### src/rtl/key_input_pkg.sv
// Shared definitions for the key input stage: register map, CONFIG bit
// positions, CONFIG reset value and the interrupt priority helper.
package key_input_pkg;

    // Register word addresses
    localparam logic [1:0] ADDR_STATE   = 2'd0;
    localparam logic [1:0] ADDR_PENDING = 2'd1;
    localparam logic [1:0] ADDR_MASK    = 2'd2;
    localparam logic [1:0] ADDR_CONFIG  = 2'd3;

    // CONFIG bit positions
    localparam int CFG_PRESS   = 0;
    localparam int CFG_RELEASE = 1;

    // Press events enabled, release events disabled out of reset
    localparam logic [1:0] CFG_RESET = 2'b01;

    // Index of the lowest set bit; returns 0 for an all-zero vector, callers
    // qualify with a separate "any set" test.
    function automatic logic [1:0] lowest_set(input logic [3:0] vec);
        logic [1:0] idx;
        casez (vec)
            4'b???1: idx = 2'd0;
            4'b??10: idx = 2'd1;
            4'b?100: idx = 2'd2;
            4'b1000: idx = 2'd3;
            default: idx = 2'd0;
        endcase
        return idx;
    endfunction

endpackage

### src/rtl/key_debouncer.sv
// One key: two-flop synchroniser on the raw active-low pin, stability
// counter and accepted (debounced) level, plus one-cycle edge pulses that
// coincide with the cycle the accepted level changes.
module key_debouncer
    import key_input_pkg::*;
#(
    parameter int DEBOUNCE_CYCLES = 20000,
    parameter int CNT_WIDTH       = 15
) (
    input  logic clk,
    input  logic rst_n,
    input  logic key_n,
    output logic stable,
    output logic press_pulse,
    output logic release_pulse
);

    localparam logic [CNT_WIDTH-1:0] CNT_LAST = CNT_WIDTH'(DEBOUNCE_CYCLES - 1);
    localparam logic [CNT_WIDTH-1:0] CNT_ONE  = CNT_WIDTH'(1);
    localparam logic [CNT_WIDTH-1:0] CNT_ZERO = {CNT_WIDTH{1'b0}};

    logic                 sync1_r;
    logic                 sync2_r;
    logic                 level_s;
    logic                 stable_r;
    logic                 press_r;
    logic                 release_r;
    logic [CNT_WIDTH-1:0] count_r;

    // Bring the asynchronous pin into the clock domain; resets to "released"
    always_ff @(posedge clk or negedge rst_n) begin
        if (!rst_n) begin
            sync1_r <= 1'b1;
            sync2_r <= 1'b1;
        end else begin
            sync1_r <= key_n;
            sync2_r <= sync1_r;
        end
    end

    // Pressed-high view of the synchronised pin
    assign level_s = ~sync2_r;

    // Accept a new level only after it has been seen for DEBOUNCE_CYCLES
    // consecutive cycles; any return to the accepted level restarts the count.
    always_ff @(posedge clk or negedge rst_n) begin
        if (!rst_n) begin
            count_r   <= CNT_ZERO;
            stable_r  <= 1'b0;
            press_r   <= 1'b0;
            release_r <= 1'b0;
        end else if (level_s == stable_r) begin
            count_r   <= CNT_ZERO;
            press_r   <= 1'b0;
            release_r <= 1'b0;
        end else if (count_r == CNT_LAST) begin
            count_r   <= CNT_ZERO;
            stable_r  <= level_s;
            press_r   <= level_s;
            release_r <= ~level_s;
        end else begin
            count_r   <= count_r + CNT_ONE;
            press_r   <= 1'b0;
            release_r <= 1'b0;
        end
    end

    assign stable        = stable_r;
    assign press_pulse   = press_r;
    assign release_pulse = release_r;

endmodule

### src/rtl/key_input_ctrl.sv
// Key input stage: per-key debouncers, pending event latch, mask/config
// registers, registered read port and a level interrupt request with
// ID/acknowledge handshake.
module key_input_ctrl
    import key_input_pkg::*;
#(
    parameter int NUM_KEYS        = 4,
    parameter int DEBOUNCE_CYCLES = 20000,
    parameter int CNT_WIDTH       = 15
) (
    input  logic                IO_Clock,
    input  logic                IO_Reset,
    input  logic [NUM_KEYS-1:0] Keys,
    input  logic                RdEn,
    input  logic                WrEn,
    input  logic [1:0]          Address,
    input  logic [31:0]         WrData,
    output logic [31:0]         RdData,
    output logic                IntReq,
    output logic [1:0]          IntId,
    input  logic                IntAck,
    output logic [NUM_KEYS-1:0] KeyState
);

    localparam logic [NUM_KEYS-1:0] KEYS_ZERO = {NUM_KEYS{1'b0}};

    logic [NUM_KEYS-1:0] stable_s;
    logic [NUM_KEYS-1:0] press_s;
    logic [NUM_KEYS-1:0] release_s;
    logic [NUM_KEYS-1:0] event_s;
    logic [NUM_KEYS-1:0] w1c_s;
    logic [NUM_KEYS-1:0] ack_clr_s;
    logic [NUM_KEYS-1:0] pending_next_s;
    logic [3:0]          req_vec_s;
    logic [31:0]         rd_mux_s;
    logic                unused_wr_s;

    logic [NUM_KEYS-1:0] pending_r;
    logic [NUM_KEYS-1:0] mask_r;
    logic [1:0]          cfg_r;
    logic                int_req_r;
    logic [1:0]          int_id_r;
    logic [31:0]         rd_data_r;

    for (genvar k = 0; k < NUM_KEYS; k++) begin : g_key
        key_debouncer #(
            .DEBOUNCE_CYCLES (DEBOUNCE_CYCLES),
            .CNT_WIDTH       (CNT_WIDTH)
        ) u_debouncer (
            .clk           (IO_Clock),
            .rst_n         (IO_Reset),
            .key_n         (Keys[k]),
            .stable        (stable_s[k]),
            .press_pulse   (press_s[k]),
            .release_pulse (release_s[k])
        );
    end

    // Write data bits above the widest register field are never stored
    assign unused_wr_s = ^WrData[31:NUM_KEYS];

    // Next PENDING: enabled edge events set, W1C write and acknowledge clear;
    // a set wins over a clear of the same bit.
    always_comb begin
        event_s   = (press_s   & {NUM_KEYS{cfg_r[CFG_PRESS]}})
                  | (release_s & {NUM_KEYS{cfg_r[CFG_RELEASE]}});
        w1c_s     = KEYS_ZERO;
        ack_clr_s = KEYS_ZERO;
        if (WrEn && (Address == ADDR_PENDING)) begin
            w1c_s = WrData[NUM_KEYS-1:0];
        end else begin
            w1c_s = KEYS_ZERO;
        end
        if (IntAck && int_req_r) begin
            for (int k = 0; k < NUM_KEYS; k++) begin
                ack_clr_s[k] = (int_id_r == 2'(k));
            end
        end else begin
            ack_clr_s = KEYS_ZERO;
        end
        pending_next_s = (pending_r & ~(w1c_s | ack_clr_s)) | event_s;
    end

    // Requesting keys, widened to the fixed 4-bit priority encoder input
    always_comb begin
        req_vec_s                 = 4'b0000;
        req_vec_s[NUM_KEYS-1:0]   = pending_r & mask_r;
    end

    // Read mux, zero-extended; unused bits read 0
    always_comb begin
        rd_mux_s = 32'd0;
        case (Address)
            ADDR_STATE:   rd_mux_s[NUM_KEYS-1:0] = stable_s;
            ADDR_PENDING: rd_mux_s[NUM_KEYS-1:0] = pending_r;
            ADDR_MASK:    rd_mux_s[NUM_KEYS-1:0] = mask_r;
            ADDR_CONFIG:  rd_mux_s[1:0]          = cfg_r;
            default:      rd_mux_s               = 32'd0;
        endcase
    end

    // Pending event latch
    always_ff @(posedge IO_Clock or negedge IO_Reset) begin
        if (!IO_Reset) begin
            pending_r <= KEYS_ZERO;
        end else begin
            pending_r <= pending_next_s;
        end
    end

    // MASK and CONFIG registers; STATE is read-only and ignores writes
    always_ff @(posedge IO_Clock or negedge IO_Reset) begin
        if (!IO_Reset) begin
            mask_r <= KEYS_ZERO;
            cfg_r  <= CFG_RESET;
        end else if (WrEn) begin
            case (Address)
                ADDR_MASK:   mask_r <= WrData[NUM_KEYS-1:0];
                ADDR_CONFIG: cfg_r  <= WrData[1:0];
                default: begin
                    mask_r <= mask_r;
                    cfg_r  <= cfg_r;
                end
            endcase
        end else begin
            mask_r <= mask_r;
            cfg_r  <= cfg_r;
        end
    end

    // Interrupt request and lowest-index ID; ID holds when nothing requests
    always_ff @(posedge IO_Clock or negedge IO_Reset) begin
        if (!IO_Reset) begin
            int_req_r <= 1'b0;
            int_id_r  <= 2'd0;
        end else if (|req_vec_s) begin
            int_req_r <= 1'b1;
            int_id_r  <= lowest_set(req_vec_s);
        end else begin
            int_req_r <= 1'b0;
            int_id_r  <= int_id_r;
        end
    end

    // Registered read data; sampled from pre-write state, held when idle
    always_ff @(posedge IO_Clock or negedge IO_Reset) begin
        if (!IO_Reset) begin
            rd_data_r <= 32'd0;
        end else if (RdEn) begin
            rd_data_r <= rd_mux_s;
        end else begin
            rd_data_r <= rd_data_r;
        end
    end

    assign RdData   = rd_data_r;
    assign IntReq   = int_req_r;
    assign IntId    = int_id_r;
    assign KeyState = stable_s;

endmodule

### config.mk
export PLATFORM = ihp-sg13g2
export DESIGN_NAME = key_input_ctrl
export DESIGN_NICKNAME = d
export VERILOG_FILES = /design/src/rtl/key_input_pkg.sv /design/src/rtl/key_debouncer.sv /design/src/rtl/key_input_ctrl.sv
export SDC_FILE = /design/constraint.sdc
export NUM_CORES = 1
export LEC_CHECK = 0
export BUFFER_PORTS_ARGS = -buffer_cell sg13g2_buf_4
export CAP_MARGIN = 20
export CORE_MARGIN = 25
export CORE_UTILIZATION = 55
export DETAILED_ROUTE_END_ITERATION = 12
export GPL_TIMING_DRIVEN = 0
export PLACE_DENSITY = 0.8
export SYNTH_ARGS = -nofsm -noshare
export SYNTH_HDL_FRONTEND = slang
export SYNTH_SLANG_ARGS = --single-unit
### constraint.sdc
create_clock -name IO_Clock -period 1.55 [get_ports IO_Clock]
set_input_delay 0.0775 -clock IO_Clock [delete_from_list [all_inputs] [get_ports IO_Clock]]
set_output_delay 0.0775 -clock IO_Clock [all_outputs]
set_load 0.05 [all_outputs]
# ---- After elaboration in Yosys (flattened, before gate mapping)
# Index checks and enable logic that the tools add are counted.
# Widths: inputs -> output; s select.
dict set report op_classes {
  n_eq_ne 17
  bitwise 16
  mux 30
  n_addsub 4
  reduce_logical 11
}
# cell count
set op_table {}
lappend op_table {{$mux 15} 8}
lappend op_table {{$add 15x1->15 const B} 4}
lappend op_table {{$eq 15x15->1 const B} 4}
lappend op_table {{$mux 1} 17}
lappend op_table {{$and 4x4->4} 4}
lappend op_table {{$or 4x4->4} 3}
lappend op_table {{$pmux 2 s3} 2}
lappend op_table {{$reduce_and 2->1} 6}
lappend op_table {{$eq 2x2->1 const B} 5}
lappend op_table {{$mux 4} 2}
lappend op_table {{$not 1->1} 8}
lappend op_table {{$pmux 2 s4} 1}
lappend op_table {{$eq 1x1->1} 4}
lappend op_table {{$eq 2x1->1 const B} 2}
lappend op_table {{$eq 4x4->1 const B} 1}
lappend op_table {{$logic_not 2->1} 2}
lappend op_table {{$not 4->4} 1}
lappend op_table {{$reduce_or 4->1} 1}
lappend op_table {{$eq 3x3->1 const B} 1}
lappend op_table {{$logic_and 1x1->1} 2}
dict set report word_totals {
  register_bits 97
  elab_cells 108
}

# ---- Logic depth before layout (Yosys ltp)
# Gate-level depths: netlist of the first run.
dict set report logic_depth {
  ltp_word 7
  ltp_mapped 7
}

# ---- Modules after synthesis
# From an unflattened synthesis of the first run, not the netlist that was laid out.
dict set report unflattened {
  hier_cells 464
  area_unflattened_um2 8469.2
}
# module instances cells_each area_per_inst_um2
set by_module_without_submodules {}
lappend by_module_without_submodules {key_debouncer 4 87 1671.1}
lappend by_module_without_submodules {key_input_ctrl 1 116 1785.0}

# ---- Worst setup path before layout of the first run
# Ideal clock, no wire load.
dict set report synth_timing {
  kind {reg-to-reg}
  start {register g_key[1].u_debouncer.count_r[0]}
  end {register g_key[1].u_debouncer.stable_r}
  path_stages_with_launch 6
  path_buffers 1
  slack_ns 0.599
  required_ns 1.431
  synth_period_minus_slack_ns 0.951
  arrival_ns 0.832
  cell_sequence {dfrbpq_1 -> buf_8 -> nand4_1 -> or2_1 -> or2_2 -> mux2_1}
}
dict set report synth_via {
  elab_chain_cells 2
}
# item line
set synth_rtl {}
lappend synth_rtl {{from (decl)} key_debouncer.sv:28} ;# logic [CNT_WIDTH-1:0] count_r;
lappend synth_rtl {{from (signal assigned)} key_debouncer.sv:62} ;# count_r <= count_r + CNT_ONE;
lappend synth_rtl {{$eq 15x15->1} key_debouncer.sv:56} ;# end else if (count_r == CNT_LAST) begin
lappend synth_rtl {{$reduce_and 2->1 (no source line)} -}
lappend synth_rtl {{to (signal assigned)} key_debouncer.sv:58} ;# stable_r <= level_s;
lappend synth_rtl {{to (decl)} key_debouncer.sv:25} ;# logic stable_r;
# Every way passes these cells.
# A chain may end at the register's enable or synchronous reset.

# ---- Final worst setup path of the first run
dict set report layout_timing {
  start {register g_key[2].u_debouncer.count_r[4]}
  end {register g_key[2].u_debouncer.count_r[9]}
}
dict set report layout_via {
  elab_chain_cells 3
  word_cells_on_any_way 4
  cone_classes {1 x add/sub; 1 x eq/ne; 2 x mux}
}
# item line
set layout_rtl {}
lappend layout_rtl {{from (decl)} key_debouncer.sv:28}
lappend layout_rtl {{from (signal assigned)} key_debouncer.sv:62}
lappend layout_rtl {{$add 15x1->15 / $eq 15x15->1 (equally long branches)} {key_debouncer.sv:62, key_debouncer.sv:56}}
lappend layout_rtl {{$mux 15 *} key_debouncer.sv:56}
lappend layout_rtl {{$mux 15 *} key_debouncer.sv:52} ;# end else if (level_s == stable_r) begin
# Mark *: on every way between the ends. The rest lies on a longest branch, timed or not.

==> results of run 1 <==
metal layers:
metal,global-route usage,vias up,share of wire
Metal5,0,-,0
Metal4,0.0004356,2,0.019
Metal3,0.09261,70,0.44
Metal2,0.1532,1499,0.54
Metal1,-,1824,-
stage by stage:
stage / utilization / std cells / hold slack (ns)
2_1_floorplan: - / 502 / 0.1283
3_3_place_gp: 0.6033 / 524 / 0.1865
3_5_place_dp: 0.6164 / 551 / 0.1853
4_1_cts: 0.6589 / 593 / 0.01483
5_1_grt: 0.6589 / 593 / 0.01900
6_report: 0.6589 / 593 / 0.02798
path summary, 6_finish.rpt:
path / to / slack (ns) / cells after the start / startpoint
worst max-delay path: g_key[2].u_debouncer.count_r[9] / 0.23 / 6 / g_key[2].u_debouncer.count_r[4]
worst min-delay path: pending_r[1] / 0.03 / 3 / WrEn
worst max register to register: g_key[2].u_debouncer.count_r[9] / 0.23 / 6 / g_key[2].u_debouncer.count_r[4]
worst min register to register: g_key[0].u_debouncer.sync2_r / 0.20 / 0 / g_key[0].u_debouncer.sync1_r
max in group asynchronous: g_key[3].u_debouncer.sync1_r / 0.94 / 4 / IO_Reset
min in group asynchronous: g_key[3].u_debouncer.count_r[12] / 0.08 / 2 / IO_Reset
worst max-delay path, stage by stage (launching register included):
cell and delay (ns):
dfrbpq_1 0.19, buf_8 0.07, buf_1 0.15, nand4_1 0.25
or2_1 0.18, o21ai_1 0.25, nor2_1 0.10
area by class of cell:
class | instances | share of cell area
plain buffers | 56 | 0.04890
multi-input cells | 294 | 0.3175
clock inverters | 15 | 0.008272
clock buffers | 17 | 0.03971
tie cells | 28 | 0.02059
inverters | 27 | 0.01489
flip-flops and latches | 97 | 0.4814
repair buffers | 59 | 0.06875
flip-flops by register name, indices dropped and copies added, names as in the netlist:
name                             count
g_key.u_debouncer.release_pulse      4
RdData                               4
g_key.u_debouncer.sync1_r            4
IntReq                               1
g_key.u_debouncer.count_r           60
IntId                                2
g_key.u_debouncer.press_pulse        4
pending_r                            4
mask_r                               4
g_key.u_debouncer.stable             4
cfg_r                                2
g_key.u_debouncer.sync2_r            4
cells by family after synthesis:
logic type	after synthesis	synth area share
compound gates	25	0.02913
xor+xnor	60	0.1022
buf+inv	83	0.07388
flops	97	0.5576
mux	13	0.03236
other cells	1	0.0008516
simple gates	196	0.2040
repair_timing:
item,CTS,global route
setup buffers,0,0
endpoints found under the hold margin,12,0
hold buffers,10,0
layout by cell type (no fill, tap or decap), types with 4 or more instances in the layout:
cell type       n
buf_8          20
nor2_1         65
nand4_1        21
and4_1          7
buf_1          73
a22oi_1         8
nor4_1         15
xor2_1         26
mux2_1         11
o21ai_1         9
inv_1          42
tielo          28
nor3_1         18
dfrbpq_1       97
dlygate4sd3_1  10
nand2_1        27
nand2b_1        4
xnor2_1        34
a21oi_1         6
or2_1           8
buf_4          23
nand3_1        19
and2_1          5
buf_2           6
power groups by stage:
stage / Combinational [mW] / Clock (mW) / Sequential [mW]
6_report: 0.466 / 1.43 / 3.60
5_1_grt: 0.505 / 1.55 / 3.60
4_1_cts: 0.464 / 1.45 / 3.59
3_5_place_dp: 0.444 / 0 / 3.63
3_3_place_gp: 0.419 / 0 / 3.63
2_1_floorplan: 0.210 / 0 / 3.69
==> results.toml, run 1 <==
[placed_design]
place_area_sq_mm = 0.009233
dp_hpwl_um = 10050
gp_congestion = 0.5254
pre_cts_slack_ns = 0.2505
port-buffer-count = 22

[setup_path]
start_kind = "flop"
worstPathArrival_ns = 1.53
endpoint_kind = "flop"
crit_fanout = 8
crit_required_ns = 1.76
worst-setup-path-type = "reg2reg"

[global_route]
grt_antenna_before_repair = 0
grt_pass1_vias = 3536
gr-total-overflow = 0
grt_max_degree = 17
grt.total_usage = 0.05988
grt_pass1_wl_um = 21480

[sta]
fin_tns_setup_ns = 0
min_period_ns = 1.315
drv_slew = 0
final.period_utilization = 0.8486
setup_slack_ns = 0.2347
hold_viol = 0
rsz0062_at_grt = "false"
timing.fmax_mhz = 760.3
finalClockSkew_ns = 0.003158
drv_fanout = 1
finalSetupViolations = 0
slew_headroom = 0.8898
worst_slew_pin_slew_ns = 0.2764

[yosys]
synth_area_sq_mm = 0.008522
synth_top_area_share = 0.5576
netlist_instances = 475
synth_area_leaders = "dfrbpq_1, xnor2_1, nor2_1"
synth_cell_type_count = 28
synth_common_cells = "dfrbpq_1, nor2_1, buf_1, xnor2_1"
avgSynthCellArea_sq_um = 17.94
synth_seq_area_share = 0.5576
yosysMostFrequentCell = "dfrbpq_1"
synth_top_flop_cell = "dfrbpq_1"
synth-seq-cells = 97
yosys_warnings = 1
synth_area_leader_cell = "dfrbpq_1"

[clock_tree]
htreeDepth = 4
clk_latency_ns = 0.34
cts-buffers-inserted = 17
cts_tree = "done"
cts_resized = 0
clock-root-buffer = "buf_4"
cts.clk_slew.worst_paths_ns = 0.04
clk_path_buf_depth = 2
clkSinkCount = 97

[final_layout]
fin_area_sq_mm = 0.009870
syn2layout_area_growth_pct = 15.82
seq_area_sq_mm = 0.004752
nNetsFinal = 623
diodes = 0
fillers = 716
drive_gt1_frac = 0.08769
multi_input_area_sq_mm = 0.003133

[detailed_routing]
routed_wirelength_um = 13230
drt_first_iter_violations = 199
postRouteAntennaNets = 0
firstDrtPassIters = 4
vias_per_cell = 5.725
wl_metal3_um = 5835
drc = 0
wl_per_cell_um = 22.32
vias = 3395
wl_metal4_um = 245
wirelength_metal2_um = 7151

[die]
coreArea_sq_mm = 0.01498
dieArea_sq_mm = 0.03044
nWellTaps = 0
start_util = 0.5689
row_count = 32
chipWidth_um = 174.5
ios = 82
die_height_um = 174.5

[run]
max_cap_violations = 0

[run_status]
failed_checks = "fanout limit"
status = "complete, but fails checks"

[power]
p_leak_nw = 376.7
clockPowerShare = 0.261
combPwrFrac = 0.085
p_switching_mw = 0.9893
seqPwrFrac = 0.654
p_sw_frac = 0.1801
power_mw = 5.495
power_density_mw_per_mm2 = 556.7
max-vdd-ir-drop_v = 0.005037
p_int_mw = 4.505

[hold_path]
hp-class = "in2reg"
Note: power is estimated with default switching activity, not from simulation.
==> inputs of run 2 (changes only) <==
--- a/config.mk
+++ b/config.mk
@@ -8,10 +8,10 @@
 export BUFFER_PORTS_ARGS = -buffer_cell sg13g2_buf_4
 export CAP_MARGIN = 20
 export CORE_MARGIN = 25
-export CORE_UTILIZATION = 55
+export CORE_UTILIZATION = 51
 export DETAILED_ROUTE_END_ITERATION = 12
 export GPL_TIMING_DRIVEN = 0
-export PLACE_DENSITY = 0.8
+export PLACE_DENSITY = 0.78
 export SYNTH_ARGS = -nofsm -noshare
 export SYNTH_HDL_FRONTEND = slang
 export SYNTH_SLANG_ARGS = --single-unit
==> constraint.sdc (replaced) <==
create_clock -name IO_Clock -period 1.1 [get_ports IO_Clock]
set_input_delay 0.055 -clock IO_Clock [delete_from_list [all_inputs] [get_ports IO_Clock]]
set_output_delay 0.055 -clock IO_Clock [all_outputs]
set_load 0.05 [all_outputs]
==> results.toml, run 2 (synthesized netlist as in run 1, its figures left out) <==
[run_status]
status = "complete, but fails checks"
failed_checks = "fanout limit"

[detailed_routing]
vias = 3533
wl_per_cell_um = 23.07
drc = 0
firstDrtPassIters = 4
drt_first_iter_violations = 252
vias_per_cell = 5.869
postRouteAntennaNets = 0
routed_wirelength_um = 13890

[setup_path]
reg2reg_depth = 6
start_kind = "flop"
crit_required_ns = 1.32
worstPathArrival_ns = 1.28
endpoint_kind = "flop"
worst-setup-path-type = "reg2reg"
crit_fanout = 8

[power]
p_leak_nw = 432.4
combPwrFrac = 0.085
power_mw = 7.735
p_switching_mw = 1.385
seqPwrFrac = 0.655
p_sw_frac = 0.1790
max-vdd-ir-drop_v = 0.01297
p_int_mw = 6.349
clockPowerShare = 0.260
power_density_mw_per_mm2 = 764.8

[sta]
setup_slack_ns = 0.03727
worst_slew_pin_slew_ns = 0.2572
hold_viol = 0
final.period_utilization = 0.9661
finalClockSkew_ns = 0.004422
min_period_ns = 1.063
slew_headroom = 0.8974
rsz0062_at_grt = "true"
drv_fanout = 1
drv_slew = 0
finalSetupViolations = 0
timing.fmax_mhz = 941.0

[final_layout]
regMostFlops = "g_key.u_debouncer.count_r"
instances_no_fill = 602
syn2layout_area_growth_pct = 18.67
multi_input_area_sq_mm = 0.003255
drive_gt1_frac = 0.1329
nNetsFinal = 632
diodes = 0
final_common_cell = "dfrbpq_1"
largest_reg_flops = 60
seq_area_sq_mm = 0.004761
final_cell_mix = "dfrbpq_1, buf_1, nor2_1"
fillers = 767

[clock_tree]
clkSinkCount = 97
clk_latency_ns = 0.34
cts_tree = "done"
htreeDepth = 4
cts-buffers-inserted = 17
cts.clk_slew.worst_paths_ns = 0.04
clock-root-buffer = "buf_4"
clk_path_buf_depth = 2

[placed_design]
dp_hpwl_um = 9957
pre_cts_slack_ns = -0.1608
place_inst = 551
port-buffer-count = 22
gp_congestion = 0.4963

[die]
ios = 82
dieArea_sq_mm = 0.03214
nWellTaps = 0
chipWidth_um = 179.3
coreArea_sq_mm = 0.01605
die_height_um = 179.3
row_count = 33
start_util = 0.5311

[global_route]
grt_antenna_before_repair = 0
grt_pass1_wl_um = 22280
grt.total_usage = 0.06012
grt_pass1_vias = 3620
grt_max_degree = 17
gr-total-overflow = 0

[run]
max_cap_violations = 0

[hold_path]
min_path_cells = 3
hp-class = "in2reg"
## run 2: changes by cell type in the layout (fill, tap and decap cells not counted), sizes merged
cell,previous run,this run
buf,122,131
## run 2: through the flow
| stage | utilization | cell area (sq um) | hold WS (ns) | TNS, ns |
|---|---|---|---|---|
| detailed placement | 0.5754 | 9233 | 0.1793 | -2.247 |
| global route | 0.6303 | 10110 | 0.004088 | -0.06919 |
| CTS | 0.6228 | 9994 | 0.001659 | -0.005738 |
| floorplan | - | 8718 | 0.1058 | 0 |
| global placement | 0.5632 | 9038 | 0.1780 | 0 |
| finish | 0.6303 | 10110 | 0.01099 | 0 |
## run 2: repair_timing
item / CTS / global route
endpoints found under the setup margin: 27 / 40
endpoints found under the hold margin: 16 / 0
gates resized for setup: 12 / 17
hold buffers: 10 / 0
setup buffers: 4 / 11
pin swaps: 5 / 13
## run 2: power by group through the flow
| stage | registers (mW) | clock network, mW | logic (mW) |
|---|---|---|---|
| 4_1_cts | 5.06 | 2.04 | 0.656 |
| 6_report | 5.07 | 2.01 | 0.655 |
| 2_1_floorplan | 5.20 | 0 | 0.296 |
| 3_3_place_gp | 5.11 | 0 | 0.592 |
| 5_1_grt | 5.08 | 2.17 | 0.705 |
| 3_5_place_dp | 5.11 | 0 | 0.623 |
## run 2: worst paths after layout
check	startpoint	endpoint	slack (ns)
worst max-delay path	g_key[1].u_debouncer.count_r[4]	g_key[1].u_debouncer.count_r[13]	0.04
worst min-delay path	WrEn	pending_r[1]	0.01
worst max register to register	g_key[1].u_debouncer.count_r[4]	g_key[1].u_debouncer.count_r[13]	0.04
worst min register to register	g_key[0].u_debouncer.sync1_r	g_key[0].u_debouncer.sync2_r	0.19
max in group asynchronous	IO_Reset	g_key[0].u_debouncer.count_r[10]	0.53
min in group asynchronous	IO_Reset	mask_r[3]	0.23
## run 2: layer usage
metal | track usage | wire, um | part of all wire
Metal5 | 0 | 0 | 0
Metal4 | 0 | 376 | 0.027
Metal3 | 0.09252 | 6040 | 0.43
Metal2 | 0.1550 | 7472 | 0.54
## run 2: cell type report
class	instances	area share
clock inverter	15	0.008073
inverter	27	0.01453
sequential	97	0.4708
multi-input combinational	294	0.3219
timing repair buffer	74	0.08611
buffer	50	0.03983
clock buffer	17	0.03875
tie	28	0.02009
## run 2: critical path: stages (launching register included)
cell      delay [ns]
dfrbpq_2        0.20
buf_8           0.08
nand4_1         0.16
buf_2           0.15
nor4_2          0.17
xnor2_1         0.13
nor2_2          0.05
==> inputs of run 3 (changes only) <==
--- a/config.mk
+++ b/config.mk
@@ -7,11 +7,13 @@
 export LEC_CHECK = 0
 export BUFFER_PORTS_ARGS = -buffer_cell sg13g2_buf_4
 export CAP_MARGIN = 20
+export CELL_PAD_IN_SITES_DETAIL_PLACEMENT = 1
+export CELL_PAD_IN_SITES_GLOBAL_PLACEMENT = 2
 export CORE_MARGIN = 25
-export CORE_UTILIZATION = 51
+export CORE_UTILIZATION = 35
 export DETAILED_ROUTE_END_ITERATION = 12
 export GPL_TIMING_DRIVEN = 0
-export PLACE_DENSITY = 0.78
+export PLACE_DENSITY_LB_ADDON = 0.1
 export SYNTH_ARGS = -nofsm -noshare
 export SYNTH_HDL_FRONTEND = slang
 export SYNTH_SLANG_ARGS = --single-unit
==> constraint.sdc (replaced) <==
create_clock -name IO_Clock -period 0.9 [get_ports IO_Clock]
set_input_delay 0.045 -clock IO_Clock [delete_from_list [all_inputs] [get_ports IO_Clock]]
set_output_delay 0.045 -clock IO_Clock [all_outputs]
set_load 0.05 [all_outputs]
==> results.toml, run 3 (synthesized netlist as in run 1, its figures left out) <==
[run_status]
status = "complete, but fails checks"
failed_checks = "fanout limit, setup timing"

[hold_path]
min_to = "pending_r[2]"
min_path_cells = 4
min-delay-start = "WrEn"
hp-class = "in2reg"

[sta]
setup_slack_ns = -0.07498
drv_fanout = 1
worst_slew_pin_slew_ns = 0.2580
rsz0062_at_grt = "true"
timing.fmax_mhz = 1026
drv_slew = 0
fin_tns_setup_ns = -0.9248
slew_headroom = 0.8971
hold_viol = 0
final.period_utilization = 1.083
finalClockSkew_ns = 0.006068
finalSetupViolations = 26
min_period_ns = 0.9750

[final_layout]
nNetsFinal = 674
syn2layout_area_growth_pct = 30.25
regMostFlops = "g_key.u_debouncer.count_r"
diodes = 0
largest_reg_flops = 60
final_cell_mix = "buf_1, dfrbpq_1, nor2_1"
final_common_cell = "buf_1"
final_util = 0.4721
instances_no_fill = 644
drive_gt1_frac = 0.2391
fillers = 1539

[setup_path]
reg2reg_to = "g_key[2].u_debouncer.count_r[8]"
rrSetupSlack_ns = -0.07
max_stage_delay_ns = 0.20
crit_buf_inv = 2
slowest_stage = "dfrbpq_2"
crit_start = "g_key[2].u_debouncer.count_r[0]"
worst-setup-path-type = "reg2reg"
crit_required_ns = 1.08
cp_top_family = "simple AND/OR/NAND/NOR gates"
worstPathArrival_ns = 1.16
start_kind = "flop"
endpoint_kind = "flop"
crit_fanout = 8
reg2reg_depth = 6
reg2reg_from = "g_key[2].u_debouncer.count_r[0]"
crit_chain = "buf_1 -> and4_1 -> buf_8 -> nand4_1 -> xor2_1 -> nor2_1"

[clock_tree]
clk_latency_ns = 0.30
clock-root-buffer = "buf_8"
htreeDepth = 4
cts-buffers-inserted = 17
cts.clk_slew.worst_paths_ns = 0.03
cts_tree = "done"
clk_path_buf_depth = 2
clkSinkCount = 97

[global_route]
grt_antenna_before_repair = 0
grt.total_usage = 0.05269
grt_pass1_wl_um = 25240
grt_pass1_vias = 3834
gr-total-overflow = 0
grt_max_degree = 17

[detailed_routing]
routed_wirelength_um = 16360
drc = 0
wl_per_cell_um = 25.40
drt_first_iter_violations = 138
postRouteAntennaNets = 0
firstDrtPassIters = 4
vias_per_cell = 5.517
vias = 3553

[power]
combPwrFrac = 0.076
power_density_mw_per_mm2 = 1001
p_switching_mw = 1.999
clockPowerShare = 0.365
p_leak_nw = 790.9
power_mw = 11.12
seqPwrFrac = 0.559
max-vdd-ir-drop_v = 0.01062
p_int_mw = 9.116
p_sw_frac = 0.1798

[die]
ios = 82
nWellTaps = 0
die_height_um = 206.0
coreArea_sq_mm = 0.02351
dieArea_sq_mm = 0.04245
row_count = 40
chipWidth_um = 206.0
start_util = 0.3624

[placed_design]
gp_congestion = 0.5054
port-buffer-count = 22
pre_cts_slack_ns = -0.3915
place_inst = 551
dp_hpwl_um = 11530

[run]
max_cap_violations = 0
## run 3: metrics by stage
| stage | hold slack (ns) | cell area (sq um) |
|---|---|---|
| floorplan | 0.09584 | 8796 |
| global placement | 0.1681 | 9116 |
| detailed placement | 0.1694 | 9312 |
| CTS | 0.006763 | 10860 |
| global route | 0.03965 | 11100 |
| finish | 0.03611 | 11100 |
## run 3: repair_timing
item                                    in CTS  in global routing
endpoints found under the setup margin      58                 64
hold endpoints to repair                    13                  0
gates resized for setup                     70                 41
hold buffers                                10                  0
setup buffers                               45                 21
pin swaps                                   43                 45
## run 3: power by group through the flow
stage	Combinational, mW	Clock [mW]	Sequential [mW]
after floorplan	0.362	0	6.36
after global placement	0.745	0	6.25
after detailed placement	0.782	0	6.25
after CTS	0.825	4.15	6.21
after global routing	0.912	4.33	6.24
final	0.840	4.06	6.21
## run 3: tightest hold or removal path, stage by stage
cell     delay [ns]
buf_4          0.08
nand3_1        0.07
nand2_1        0.05
o21ai_1        0.05
## run 3: layer usage
layer | wire length (um) | track usage | part of all wire | vias up
Metal1 | - | - | - | 1928
Metal2 | 9338 | 0.1324 | 0.57 | 1622
Metal3 | 6993 | 0.08356 | 0.43 | 3
Metal4 | 26 | 0 | 0.0016 | 0
Metal5 | 0 | 0 | 0 | -
## run 3: how the worst max path moves through the flow
stage	end	slack (ns)	depth (start not counted)
after floorplan	g_key[1].u_debouncer.stable	-0.04	5
after detailed placement	g_key[2].u_debouncer.count_r[14]	-0.39	6
after global routing	g_key[2].u_debouncer.count_r[13]	-0.14	6
after CTS	g_key[2].u_debouncer.stable	-0.1	6
final	g_key[2].u_debouncer.count_r[8]	-0.07	6
after global placement	g_key[2].u_debouncer.count_r[11]	-0.20	5
## run 3: cell type report
| cell class | count | area, sq um | share of cell area |
|---|---|---|---|
| Timing Repair Buffer | 122 | 1277 | 0.1151 |
| Tie cell | 28 | 203.2 | 0.01831 |
| Inverter | 27 | 147.0 | 0.01324 |
| Sequential cell | 97 | 4821 | 0.4343 |
| Clock inverter | 15 | 81.65 | 0.007355 |
| Multi-Input combinational cell | 294 | 3455 | 0.3112 |
| Buffer | 44 | 366.5 | 0.03302 |
| Clock buffer | 17 | 749.3 | 0.06751 |
